[config.mk]
export PLATFORM = ihp-sg13g2
export DESIGN_NAME = bmp_copy_ctrl
export DESIGN_NICKNAME = d
export VERILOG_FILES = /design/src/rtl/bmp_copy_ctrl.sv
export SDC_FILE = /design/constraint.sdc
export NUM_CORES = 1
export LEC_CHECK = 0
export ABC_AREA = 1
export BUFFER_PORTS_ARGS = -buffer_cell sg13g2_buf_4
export CAP_MARGIN = 5
export CORE_MARGIN = 22
export CORE_UTILIZATION = 50
export CTS_CLUSTER_DIAMETER = 80
export DETAILED_ROUTE_END_ITERATION = 10
export MAX_ROUTING_LAYER = Metal4
export PLACE_DENSITY_LB_ADDON = 0.12
export SLEW_MARGIN = 20
export SYNTH_ARGS = -nofsm -noshare
export SYNTH_HDL_FRONTEND = slang
export SYNTH_SLANG_ARGS = --single-unit
export TNS_END_PERCENT = 100
[constraint.sdc]
create_clock -name clk -period 2 [get_ports clk]
set_input_delay 0.4 -clock clk [delete_from_list [all_inputs] [get_ports clk]]
set_output_delay 0.4 -clock clk [all_outputs]
set_load 0.005 [all_outputs]
[src/rtl/bmp_copy_ctrl.sv]
// bmp_copy_ctrl: streams a stored BMP from synchronous ROM into RAM,
// capturing and validating the 54-byte header on the way.
module bmp_copy_ctrl #(
  parameter int BYTE_WIDTH     = 8,
  parameter int ADDR_WIDTH     = 20,
  parameter int BMP_TOTAL_SIZE = 786486
) (
  input  logic                  clk,
  input  logic                  rst_n,
  input  logic                  in_valid,
  input  logic [BYTE_WIDTH-1:0] ROM_Q,
  output logic                  ROM_valid,
  output logic [ADDR_WIDTH-1:0] ROM_addr,
  output logic                  RAM_valid,
  output logic [BYTE_WIDTH-1:0] RAM_D,
  output logic [ADDR_WIDTH-1:0] RAM_addr,
  output logic                  pix_en,
  output logic [31:0]           img_width,
  output logic [31:0]           img_height,
  output logic [31:0]           pix_offset,
  output logic                  done,
  output logic                  err
);

  typedef enum logic [2:0] {
    IDLE,
    READ,
    DRAIN,
    DONE,
    ERR
  } state_t;

  localparam logic [ADDR_WIDTH-1:0] LAST =
    ADDR_WIDTH'(BMP_TOTAL_SIZE - 1);
  localparam logic [ADDR_WIDTH-1:0] HDR_LEN = ADDR_WIDTH'(54);
  localparam logic [ADDR_WIDTH-1:0] STEP = ADDR_WIDTH'(1);
  localparam logic [31:0] SIZE32 = 32'(BMP_TOTAL_SIZE);

  state_t state, state_d;

  logic                  rom_v_d;
  logic [ADDR_WIDTH-1:0] rom_a_d;
  logic                  ram_v_d;
  logic [ADDR_WIDTH-1:0] ram_a_d;
  logic                  done_d;
  logic                  err_d;
  logic [31:0]           off_d;
  logic [31:0]           wid_d;
  logic [31:0]           hgt_d;
  logic [7:0]            bpp_lo;
  logic [7:0]            bpp_d;
  logic                  off_ok;
  logic                  off_ok_d;

  logic [7:0]  hb;
  logic [5:0]  k;
  logic [4:0]  bsel;
  logic        is_hdr;
  logic        hdr_bad;
  logic [31:0] off_full;
  logic [31:0] addr32;

  // The byte on ROM_Q belongs to the write currently on the RAM port.
  assign hb       = ROM_Q[7:0];
  assign k        = RAM_addr[5:0];
  assign is_hdr   = RAM_valid && (RAM_addr < HDR_LEN);
  assign bsel     = {k[1:0] - 2'd2, 3'b000};
  assign off_full = {hb, pix_offset[23:0]};
  assign addr32   = {{(32 - ADDR_WIDTH){1'b0}}, RAM_addr};

  assign RAM_D  = RAM_valid ? ROM_Q : '0;
  assign pix_en = RAM_valid && off_ok && (addr32 >= pix_offset);

  assign hdr_bad = is_hdr && (
    ((k == 6'd0) && (hb != 8'h42)) ||
    ((k == 6'd1) && (hb != 8'h4D)) ||
    ((k == 6'd13) &&
     ((off_full < 32'd54) || (off_full >= SIZE32))) ||
    ((k == 6'd29) && ({hb, bpp_lo} != 16'd24)));

  always_comb begin
    state_d  = state;
    rom_v_d  = ROM_valid;
    rom_a_d  = ROM_addr;
    ram_v_d  = 1'b0;
    ram_a_d  = RAM_addr;
    done_d   = done;
    err_d    = err;
    off_d    = pix_offset;
    wid_d    = img_width;
    hgt_d    = img_height;
    bpp_d    = bpp_lo;
    off_ok_d = off_ok;

    // Header fields 10, 18 and 22 all start at byte lane 2 mod 4.
    if (is_hdr) begin
      unique case (1'b1)
        (k >= 6'd10) && (k <= 6'd13): off_d[bsel +: 8] = hb;
        (k >= 6'd18) && (k <= 6'd21): wid_d[bsel +: 8] = hb;
        (k >= 6'd22) && (k <= 6'd25): hgt_d[bsel +: 8] = hb;
        (k == 6'd28):                 bpp_d = hb;
        default: ;
      endcase
      if (k == 6'd13) off_ok_d = 1'b1;
    end

    unique case (state)
      IDLE, DONE, ERR: begin
        if (in_valid) begin
          state_d  = READ;
          rom_v_d  = 1'b1;
          rom_a_d  = '0;
          done_d   = 1'b0;
          err_d    = 1'b0;
          off_d    = '0;
          wid_d    = '0;
          hgt_d    = '0;
          bpp_d    = '0;
          off_ok_d = 1'b0;
        end
      end
      READ: begin
        ram_v_d = 1'b1;
        ram_a_d = ROM_addr;
        if (ROM_addr == LAST) begin
          rom_v_d = 1'b0;
          state_d = DRAIN;
        end else begin
          rom_a_d = ROM_addr + STEP;
        end
      end
      DRAIN: begin
        state_d = DONE;
        done_d  = 1'b1;
      end
      default: state_d = IDLE;
    endcase

    // A bad header byte is still written; the in-flight read is dropped.
    if (hdr_bad) begin
      state_d = ERR;
      rom_v_d = 1'b0;
      ram_v_d = 1'b0;
      done_d  = 1'b0;
      err_d   = 1'b1;
    end
  end

  always_ff @(posedge clk or negedge rst_n) begin
    if (!rst_n) begin
      state      <= IDLE;
      ROM_valid  <= 1'b0;
      ROM_addr   <= '0;
      RAM_valid  <= 1'b0;
      RAM_addr   <= '0;
      done       <= 1'b0;
      err        <= 1'b0;
      pix_offset <= '0;
      img_width  <= '0;
      img_height <= '0;
      bpp_lo     <= '0;
      off_ok     <= 1'b0;
    end else begin
      state      <= state_d;
      ROM_valid  <= rom_v_d;
      ROM_addr   <= rom_a_d;
      RAM_valid  <= ram_v_d;
      RAM_addr   <= ram_a_d;
      done       <= done_d;
      err        <= err_d;
      pix_offset <= off_d;
      img_width  <= wid_d;
      img_height <= hgt_d;
      bpp_lo     <= bpp_d;
      off_ok     <= off_ok_d;
    end
  end

endmodule

Word-level counts from Yosys, hierarchy flattened
Cells that the tools add are included.
W data, S select, Z words.
{"block": "word_totals", "ff_bits": 152, "inputBits": 11, "output_inout_bits": 149}
{"block": "classes", "n_addsub": 3, "order_cmp": 10, "eq_ne": 16, "shift": 2, "mux": 42, "reduce_logical": 28}
{"op": "$mux W32", "n": 12}
{"op": "$bwmux W32", "n": 3}
{"op": "$mux W20", "n": 2}
{"op": "$mux W8", "n": 5}
{"op": "$pmux W20 S2", "n": 1}
{"op": "$ge A20 B32 Y1", "n": 1}
{"op": "$ge A32 B20 Y1 const B", "n": 1}
{"op": "$lt A32 B6 Y1 const B", "n": 1}
{"op": "$shift A8 B7 Y32 const A", "n": 1}
{"op": "$shiftx A8 B7 Y32", "n": 1}
{"op": "$add A20 B1 Y20 const B", "n": 1}
{"op": "$eq A20 B20 Y1 const B", "n": 1}
{"op": "$lt A20 B6 Y1 const B", "n": 1}
{"op": "$ne A16 B5 Y1 const B", "n": 1}
{"op": "$ne A8 B7 Y1 const B", "n": 2}
{"op": "$mux W1", "n": 13}
{"op": "$eq A6 B5 Y1 const B", "n": 2}
{"op": "$ge A6 B5 Y1 const B", "n": 2}
{"op": "$le A6 B5 Y1 const B", "n": 2}
{"op": "$logic_and A1 B1 Y1", "n": 11}
{"op": "$mux W3", "n": 3}
{"op": "$pmux W3 S3", "n": 1}
{"op": "$neg A5 Y7", "n": 1}
{"op": "$eq A3 B2 Y1 const B", "n": 2}
{"op": "18 further kinds", "n": 30}

Logic depth before layout (Yosys ltp)
Gate-level depths: netlist (run 1).
{"block": "depth", "word_depth": 8, "mapped_depth": 19, "depth_no_buf": 18}

Worst setup path after synthesis (run 1)
No wires, ideal clock.
{"block": "synth_timing", "path_kind": "register to register", "startpoint": "register RAM_valid", "endpoint": "register img_height[6]", "setup_time_ps": 124, "arrival_ps": 1394, "t_required_ps": 1876, "path_slack_ps": 482, "path_stages_with_launch": 12, "path_buffers": 3, "synth_period_minus_slack_ps": 1518, "path_cell_list": "dfrbpq_1 > buf_16 > nand3_1 > nor4_2 > nand3_1 > inv_4 > nand4_1 > nor2b_2 > buf_8 > buf_8 > o21ai_1 > a21oi_1"}
{"block": "synth_between", "elab_chain_len": 4}
{"element": "start, declared", "line": "14", "text": "output logic RAM_valid,"}
{"element": "start signal, assigned", "line": "167", "text": "RAM_valid <= ram_v_d;"}
{"element": "$logic_and A1 B1 Y1 *", "line": "66", "text": "assign is_hdr = RAM_valid && (RAM_addr < HDR_LEN);"}
{"element": "$mux W32 *", "line": "96", "text": "if (is_hdr) begin"}
{"element": "$mux W32", "line": "109", "text": "if (in_valid) begin"}
{"element": "$mux W32 *", "line": "107", "text": "unique case (state)"}
{"element": "named net hgt_d[6]", "line": "49", "text": "logic [31:0] hgt_d;"}
{"element": "end signal, assigned", "line": "173", "text": "img_height <= hgt_d;"}
{"element": "end, declared", "line": "19", "text": "output logic [31:0] img_height,"}
Mark *: on every way through the listed nets, which the timed path passes. The rest lies on a longest branch.
A chain may end at the register's enable or synchronous reset.

Final worst setup path (run 1)
{"block": "layout_timing", "startpoint": "register RAM_addr[0]", "endpoint": "output pix_en"}
{"block": "layout_between", "elab_chain_len": 2}
{"element": "start, declared", "line": "16", "text": "output logic [ADDR_WIDTH-1:0] RAM_addr,"}
{"element": "start signal, assigned", "line": "168", "text": "RAM_addr <= ram_a_d;"}
{"element": "$ge A20 B32 Y1", "line": "72", "text": "assign pix_en = RAM_valid && off_ok && (addr32 >= pix_offset);"}
{"element": "$logic_and A1 B1 Y1", "line": "72"}
{"element": "end, declared", "line": "17", "text": "output logic pix_en,"}
No other way between the ends.

==> reports/qor.yml, run 1 <==
holdWs_ns: 0.262
io_pins: 160
holdPathEnd: "img_width[2]$_DFF_PN0_"
cp-end-kind: "primary output"
fmax_mhz: 529
synth_area_sq_um: 13400
io_buffers: 159
drive_gt1_share_pct: 24.6
clockBufferDepth: 3
cp_data_required_time_ns: 1.60
synth.largest_area_cell: "dfrbpq_1"
die-area_sq_um: 43300
hold_depth: 3
clk_pin_slew_ns: 0.02
yosysWarnings: 1
core_area_sq_um: 26600
total_power_mw: 9.66
crit_slowest_cell: "dfrbpq_2"
slew_viol_final: 0
grt-ovfl-total: 0
synth-seq-cells: 152
hp-start: "ROM_Q[2]"
num_tap_cells: 0
cts.sinks: 152
die_w_microns: 208
cp_common_cell: "nand2_2"
drc: 0
drt_wl_total_microns: 33100
gp_congestion: 0.669
synthDistinctLibCells: 32
grt_max_degree: 17
crit_path_max_fanout: 4
fin_crit_sh_pct: 94.5
hold_viol_final: 0
chipHeight_microns: 208
worstMarginPinSlew_ns: 0.273
cap_violations: 0
netlist.area_leader.share_pct: 55.4
fin_crit_ns: 1.89
syn_avg_cell_area_sq_um: 15.5
initial_core_util_pct: 50.5
drt_iter0_drc: 368
syn_nets: 881
leakagePower_nw: 689
instances_no_fill: 1144
failed_checks: "fanout limit"
hold_buffers: 0
viasPerCell: 6.06
regToRegSetupSlack_ns: 0.31
r2r_end: "img_width[21]$_DFF_PN0_"
path_cells: "inv_4 > nand2_1 > nand2_1 > nand3_1 > nand2_1 > nand2_2 > nand2_2 > nand2_2 > nand2_2 > nand2_2 > nand2_2 > nand2_2 > nand2_2 > nand2_2 > nand2_2 > nand2_2 > nand2_2 > a21oi_2 > buf_8"
hold_path_class: "primary input to register"
cpLargestDelayFamily: "simple AND/OR/NAND/NOR gates"
antenna_left: 0
max_stage_delay_ns: 0.21
setup_viol: 0
areaGrowthSynthToFinish_pct: 31.6
cts_tree: "built"
grt_pass1_wl_microns: 49600
dr.pass1.iters: 4
status: "complete, but fails checks"
irDropWorstVdd_mv: 13.6
worstSkewPairLatency_ns: 0.38
drv_fanout: 1
ys_seq_area_share_pct: 55.4
grt_usage_pct: 14.1
grt_antenna_before_repair: 0
yosys-top-cells-area: "dfrbpq_1 (55%), nand2_1 (8.2%), a21oi_1 (6.9%)"
clockRootBuffer: "buf_8"
finalSetupTns_ns: 0
numCtsBuffers: 49
fin_nets: 1149
vias: 6929
h-tree-depth: 5
crit_path_start_kind: "register"
arrival_ns: 1.49
power_density_nw_per_um2: 546
synth_cells: 870
antenna_cells: 0
critPathKind: "register to primary output"
placedCellCount: 1078
utilization_pct: 66.5
grt_pass1_vias: 7091
num_rows: 43
rr_worst_depth: 11
dp_hpwl_microns: 26000
finalClockSkew_ns: 0.0104
max-slew-margin-rel_pct: 89.1
reg2reg_from: "RAM_addr[1]$_DFFE_PN0P_"
cp_num_buf_inv: 2
wl_per_cell_microns: 28.9
cell families after synthesis:
kind of cell / synth area share (%)
AOI/OAI and AO/OA: 15.5
muxes: 0.135
buffers and inverters: 8.64
and+or+nand+nor: 20.2
xor gates and xnor gates: 0.108
DFF: 55.4
tightest hold or removal path, stage by stage:
cell,delay (ns)
buf_4,0.08
o21ai_1,0.09
a21oi_1,0.03
report_power, final:
group	switching, mW	total [mW]	internal, mW
Combinational	1.11	1.69	0.578
Sequential	0.106	4.53	4.43
Clock	1.06	3.44	2.38
sequential cells by signal, summed over array words and instances (netlist names):
signal / cells
pix_offset: 32
ROM_valid: 1
err: 1
state: 3
RAM_valid: 1
done: 1
ROM_addr: 20
RAM_addr: 20
off_ok: 1
img_width: 32
bpp_lo: 8
img_height: 32
layout make-up:
cell class                      instances  area, sq um
Timing Repair Buffer                  263         3090
Clock inverter                          8         43.5
Clock buffer                           49         1500
Multi-Input combinational cell        550         4880
Inverter                              122          711
Sequential cell                       152         7460
Fill cell                            1323         8920
synthesized netlist by cell type (all sizes together):
| library cell | count |
|---|---|
| nand2 | 159 |
| dfrbpq | 152 |
| inv | 122 |
| a21oi | 108 |
| nor2 | 85 |
| o21ai | 82 |
| buf | 46 |
| a22oi | 29 |
| nor3 | 25 |
| nand3 | 21 |
| nor4 | 14 |
| nand4 | 12 |
| nand2b | 5 |
| nor2b | 3 |
| nand3b | 2 |
| a21o | 1 |
| and3 | 1 |
| mux2 | 1 |
| or3 | 1 |
| xnor2 | 1 |
metrics by stage:
stage          setup WS, ns  cell area [sq um]
2_1_floorplan         0.482              13400
3_3_place_gp          0.224              16000
3_5_place_dp          0.205              16000
4_1_cts              0.0188              17600
5_1_grt            -0.00133              17700
6_report              0.109              17700
worst max path at each step:
stage | from | to | slack (ns) | depth (start not counted)
CTS | RAM_addr[1]$_DFFE_PN0P_ | pix_en | 0.02 | 19
global placement | RAM_addr[0]$_DFFE_PN0P_ | pix_en | 0.22 | 19
finish | RAM_addr[0]$_DFFE_PN0P_ | pix_en | 0.11 | 19
floorplan | RAM_valid$_DFF_PN0_ | img_height[6]$_DFF_PN0_ | 0.48 | 11
global route | RAM_addr[0]$_DFFE_PN0P_ | pix_en | -0.001 | 19
detailed placement | RAM_addr[0]$_DFFE_PN0P_ | pix_en | 0.20 | 19
what timing repair did:
action / CTS / global route
resized for setup: 8 / 20
setup endpoints to repair: 1 / 1
pin swaps: 0 / 3
setup buffers: 1 / 8
gates cloned: 0 / 0
cell usage in the layout (no fill, tap or decap), drive strengths merged:
| cell type | netlist | layout |
|---|---|---|
| buf | 46 | 312 |
| nand2 | 159 | 159 |
| nor2b | 3 | 3 |
| nor3 | 25 | 25 |
| a21oi | 108 | 108 |
| dfrbpq | 152 | 152 |
| o21ai | 82 | 82 |
| nor2 | 85 | 85 |
| nor4 | 14 | 14 |
| and3 | 1 | 1 |
| nand2b | 5 | 5 |
| nand3b | 2 | 2 |
| xnor2 | 1 | 1 |
| nand4 | 12 | 12 |
| a22oi | 29 | 29 |
| or3 | 1 | 1 |
| mux2 | 1 | 1 |
| inv | 122 | 130 |
| a21o | 1 | 1 |
| nand3 | 21 | 21 |
per-layer routing:
layer | track usage (%) | routed length (microns)
Metal5 | - | 0
Metal4 | 0.592 | 1270
Metal3 | 16.3 | 14800
Metal2 | 24.9 | 17000
(Power assumes the default switching activity.)
==> run 2: changes to the inputs <==
Settings changed: MAX_ROUTING_LAYER Metal4 to unset, SKIP_CTS_REPAIR_TIMING set to 1.
==> reports/qor.yml, run 2 (synthesis gave the netlist of run 1 again) <==
gp_congestion: 0.539  # -20%
stdcell_area_sq_um: 17700  # about the same
core_area_sq_um: 26600  # unchanged
grt_antenna_before_repair: 0  # unchanged
drt_wl_total_microns: 33000  # -0.23%
dp_hpwl_microns: 26000  # unchanged
cts_tree: "built"
num_tap_cells: 0  # unchanged
clockBufferDepth: 3  # unchanged
viasPerCell: 6.02  # -0.56%
critPathKind: "register to primary output"
finalClockSkew_ns: 0.0118  # +0.00140 ns
die-area_sq_um: 43300  # unchanged
io_buffers: 159  # unchanged
path_cells: "inv_2 > nand2_1 > nand2_1 > nand3_1 > nand2_1 > nand2_2 > nand2_2 > nand2_2 > nand2_2 > nand2_2 > nand2_2 > nand2_2 > nand2_2 > nand2_2 > nand2_2 > nand2_2 > nand2_2 > a21oi_2 > buf_8"
hold_depth: 3  # unchanged
wl_per_cell_microns: 28.8  # -0.31%
dr.pass1.iters: 4  # unchanged
crit_path_start_kind: "register"
p_clk_share_pct: 35.6  # about the same
max_stage_delay_ns: 0.20  # about the same
grt-ovfl-total: 0  # unchanged
numCtsBuffers: 49  # unchanged
status: "complete, but fails checks"
clockRootBuffer: "buf_8"
grt_usage_pct: 10.2  # -4.0 points
drc: 0  # unchanged
chipHeight_microns: 208  # unchanged
failed_checks: "fanout limit"
p_sw_share_pct: 23.4  # -0.090 points
cp_data_required_time_ns: 1.60  # about the same
drt_iter0_drc: 370  # +0.54%
cpLargestDelayFamily: "simple AND/OR/NAND/NOR gates"
p_int_mw: 7.39  # about the same
fmax_mhz: 526  # -0.54%
grt_pass1_wl_microns: 49500  # -0.20%
utilization_pct: 66.5  # about the same
cp_common_cell: "nand2_2"
setup_viol: 0  # unchanged
p_switching_mw: 2.26  # -0.47%
drv_fanout: 1  # unchanged
rr_worst_depth: 11  # unchanged
fin_crit_ns: 1.90  # +0.0102 ns
crit_path_max_fanout: 4  # unchanged
dpl_cell_area_sq_um: 16000  # unchanged
grt_max_degree: 17  # unchanged
arrival_ns: 1.50  # about the same
die_w_microns: 208  # unchanged
vias: 6896  # -0.48%
cp-end-kind: "primary output"
crit_slowest_cell: "dfrbpq_2"
worstSkewPairLatency_ns: 0.37  # about the same
cp_num_buf_inv: 2  # unchanged
antenna_left: 0  # unchanged
seq_power_share_pct: 47.0  # about the same
final_common_cell: "buf_4"
grt_pass1_vias: 7045  # -0.65%
power_density_nw_per_um2: 545  # -0.13%
cts.sinks: 152  # unchanged
hold_path_class: "primary input to register"
worstMarginPinSlew_ns: 0.273  # +0.000325 ns
top_regs: "img_height x32, img_width x32, pix_offset x32"
fin_nets: 1150  # +0.087%
num_rows: 43  # unchanged
preCtsSetupSlack_ns: 0.205  # unchanged
irDropWorstVdd_mv: 13.6  # -0.23%
max-slew-margin-rel_pct: 89.1  # about the same
p_comb_share_pct: 17.5  # about the same
slew_viol_final: 0  # unchanged
io_pins: 160  # unchanged
n_fill_cell: 1320  # -0.23%
hold_viol_final: 0  # unchanged
drive_gt1_share_pct: 24.5  # about the same
fin_crit_sh_pct: 95.0  # +0.51 points
leakagePower_nw: 689  # about the same
h-tree-depth: 5  # unchanged
setup_ws_ns: 0.0991  # -0.0102 ns
cap_violations: 0  # unchanged
areaGrowthSynthToFinish_pct: 31.6  # about the same
antenna_cells: 0  # unchanged
clk_pin_slew_ns: 0.03  # about the same
initial_core_util_pct: 50.5  # unchanged
mostFrequentLayoutCells: "buf_4 (158), dfrbpq_1 (146), nand2_1 (139)"
cp.depth: 19  # unchanged
-- run 2: worst paths after layout --
kind                                    startpoint                  endpoint  slack, ns
max in group asynchronous                    rst_n  img_height[24]$_DFF_PN0_       1.15
min in group asynchronous                    rst_n       RAM_valid$_DFF_PN0_       0.38
setup reg to reg           RAM_addr[1]$_DFFE_PN0P_   img_width[21]$_DFF_PN0_       0.30
hold reg to reg             img_width[7]$_DFF_PN0_    img_width[7]$_DFF_PN0_       0.29
setup / recovery           RAM_addr[1]$_DFFE_PN0P_                    pix_en        0.1
hold / removal                            ROM_Q[1]   img_width[17]$_DFF_PN0_       0.26
-- run 2: tightest hold or removal path, delay by kind of cell --
| kind | cells | cell delay, ns |
|---|---|---|
| buffers and inverters | 1 | 0.08 |
| AOI/OAI and AO/OA | 2 | 0.12 |
-- run 2: area by class of cell --
| type | count | area (sq um) | share of cell area (%) |
|---|---|---|---|
| inverters | 122 | 711 | 4.02 |
| clock inverters | 8 | 43.5 | 0.246 |
| clock buffers | 49 | 1500 | 8.50 |
| multi-input cells | 550 | 4880 | 27.6 |
| repair buffers | 264 | 3100 | 17.5 |
| flip-flops and latches | 152 | 7460 | 42.1 |
-- run 2: layer usage --
metal   track usage [%]  up-vias  wire, microns
Metal4            0.478        0           1110
Metal1                -     3523              -
Metal3             16.3      158          14900
Metal2             25.0     3215          17000
Metal5                0        -              0
-- run 2: power groups by stage --
stage	Combinational (mW)	Sequential, mW	Clock (mW)
after global placement	1.62	4.57	0
final	1.68	4.53	3.43
after global routing	1.88	4.55	3.60
after floorplan	0.964	4.54	0
after CTS	1.63	4.54	3.45
after detailed placement	1.62	4.57	0
-- run 2: metrics by stage --
step,std cells,TNS (ns),power [mW],hold slack [ns]
after global placement,1078,0,6.19,0.277
after global routing,1145,-0.00162,10.0,0.227
final,1145,0,9.65,0.263
after CTS,1135,-0.196,9.62,0.241
after detailed placement,1078,0,6.20,0.279
after floorplan,870,0,5.51,0.262
==> run 3: changes to the inputs <==
Settings changed: GPL_TIMING_DRIVEN set to 0.
==> reports/qor.yml, run 3 (synthesis gave the netlist of run 1 again) <==
clk_pin_slew_ns: 0.03  # about the same
cts.sinks: 152  # unchanged
hold_depth: 3  # unchanged
drt_wl_total_microns: 35500  # +7.5%
setup_ws_ns: 0.0197  # -0.0794 ns
regToRegSetupSlack_ns: 0.13  # -0.17 ns
mostFrequentLayoutCells: "buf_4 (157), dfrbpq_1 (147), nand2_1 (142)"
grt_usage_pct: 10.9  # +0.67 points
gp_congestion: 0.538  # -0.13%
dp_hpwl_microns: 27600  # +6.2%
num_rows: 43  # unchanged
drt_iter0_drc: 497  # +34%
holdWs_ns: 0.277  # +0.0146 ns
core_area_sq_um: 26600  # unchanged
holdPathEnd: "state[2]$_DFFE_PN0P_"
worstMarginPinSlew_ns: 0.279  # +0.00578 ns
drc: 0  # unchanged
setup_viol: 0  # unchanged
die_w_microns: 208  # unchanged
areaGrowthSynthToFinish_pct: 34.3
grt_pass1_wl_microns: 51900  # +5.0%
hold_path_class: "primary input to register"
seq_power_share_pct: 45.9  # -1.1 points
status: "complete, but fails checks"
die-area_sq_um: 43300  # unchanged
hold_viol_final: 0  # unchanged
clockBufferDepth: 3  # unchanged
initial_core_util_pct: 50.5  # unchanged
failed_checks: "fanout limit"
grt_max_degree: 17  # unchanged
critPathKind: "register to primary output"
cp-end-kind: "primary output"
arrival_ns: 1.58  # +0.08 ns
final_common_cell: "buf_4"
wl_per_cell_microns: 30.3  # +5.0%
p_switching_mw: 2.37  # +4.7%
hp-start: "in_valid"
rsz0062_at_grt: "true"
grt_pass1_vias: 7093  # +0.68%
fin_crit_ns: 1.98  # +0.0794 ns
drv_fanout: 1  # unchanged
h-tree-depth: 5  # unchanged
slew_viol_final: 0  # unchanged
crit_path_start_kind: "register"
cp_data_required_time_ns: 1.60  # about the same
io_buffers: 154  # -3.1%
rr_worst_depth: 13  # +2
grt_antenna_before_repair: 0  # unchanged
antenna_left: 0  # unchanged
top_regs: "img_height x32, img_width x32, pix_offset x32"
p_sw_share_pct: 24.0  # +0.53 points
cts_tree: "built"
drive_gt1_share_pct: 24.8  # +0.29 points
p_int_mw: 7.51  # +1.7%
leakagePower_nw: 664  # -3.6%
fmax_mhz: 505  # -4.0%
utilization_pct: 67.8  # +1.3 points
p_comb_share_pct: 19.3  # +1.8 points
io_pins: 160  # unchanged
fin_crit_sh_pct: 99.0  # +4.0 points
irDropWorstVdd_mv: 9.18  # -32%
crit_path_max_fanout: 8  # +4
max-slew-margin-rel_pct: 88.9  # -0.23 points
finalClockSkew_ns: 0.00477  # -0.00704 ns
finalSetupTns_ns: 0  # unchanged
worstSkewPairLatency_ns: 0.37  # about the same
power_density_nw_per_um2: 548  # +0.40%
numCtsBuffers: 49  # unchanged
num_tap_cells: 0  # unchanged
dr.pass1.iters: 4  # unchanged
vias: 7166  # +3.9%
fin_nets: 1177  # +2.3%
grt-ovfl-total: 0  # unchanged
viasPerCell: 6.11  # +1.5%
antenna_cells: 0  # unchanged
clockRootBuffer: "buf_8"
cap_violations: 0  # unchanged
reg2reg_from: "RAM_valid$_DFF_PN0_"
preCtsSetupSlack_ns: -0.263  # -0.468 ns
chipHeight_microns: 208  # unchanged
r2r_end: "img_width[27]$_DFF_PN0_"
p_clk_share_pct: 34.8  # -0.8 points
[run 3: worst max path at each step]
stage | from | end | slack, ns | cells after the start
6_report | RAM_addr[2]$_DFFE_PN0P_ | pix_en | 0.02 | 18
5_1_grt | RAM_addr[3]$_DFFE_PN0P_ | pix_en | -0.13 | 18
4_1_cts | RAM_valid$_DFF_PN0_ | img_width[30]$_DFF_PN0_ | -0.28 | 12
3_5_place_dp | RAM_valid$_DFF_PN0_ | img_width[17]$_DFF_PN0_ | -0.26 | 12
3_3_place_gp | ROM_Q[0] | state[1]$_DFFE_PN0P_ | 0.04 | 11
2_1_floorplan | RAM_valid$_DFF_PN0_ | img_height[6]$_DFF_PN0_ | 0.48 | 11
[run 3: power groups by stage]
| stage | Sequential (mW) | Clock (mW) | Combinational (mW) |
|---|---|---|---|
| floorplan | 4.54 | 0 | 0.964 |
| global placement | 4.57 | 0 | 1.66 |
| global route | 4.55 | 3.58 | 2.10 |
| CTS | 4.53 | 3.44 | 1.81 |
| detailed placement | 4.56 | 0 | 1.80 |
| finish | 4.53 | 3.44 | 1.91 |
[run 3: routing by layer]
layer   track usage (%)  vias to the layer above  part of all wire (%)  wire length (microns)
Metal1                -                     3581                     -                      -
Metal2             26.0                     3351                    49                  17500
Metal3             18.0                      232                    46                  16400
Metal4            0.301                        2                   4.3                   1530
Metal5                0                        -                 0.059                     21
[run 3: through the flow]
stage          power, mW  cells  area, sq um
2_1_floorplan       5.51    870        13400
3_3_place_gp        6.23   1024        15700
3_5_place_dp        6.37   1093        16200
4_1_cts             9.79   1150        17700
5_1_grt             10.2   1172        18000
6_report            9.88   1172        18000
[run 3: area by class of cell]
cell class	count	area, sq um
sequential	152	7460
clock inverter	8	43.5
timing repair buffer	248	3050
inverter	122	711
buffer	43	414
clock buffer	49	1500
multi-input combinational	550	4870
fill	1336	8560
[run 3: critical path, stage by stage (launching register included)]
cell	delay [ns]
dfrbpq_2	0.19
buf_8	0.09
inv_2	0.04
a22oi_1	0.10
nand2_1	0.07
nand2_1	0.04
nand2_1	0.06
nand2_1	0.04
nand2_1	0.05
nand2_1	0.04
nand2_1	0.06
nand2_2	0.04
nand2_2	0.05
nand2_2	0.04
nand2_2	0.05
nand2_2	0.04
nand2_2	0.05
a21oi_2	0.09
buf_8	0.09
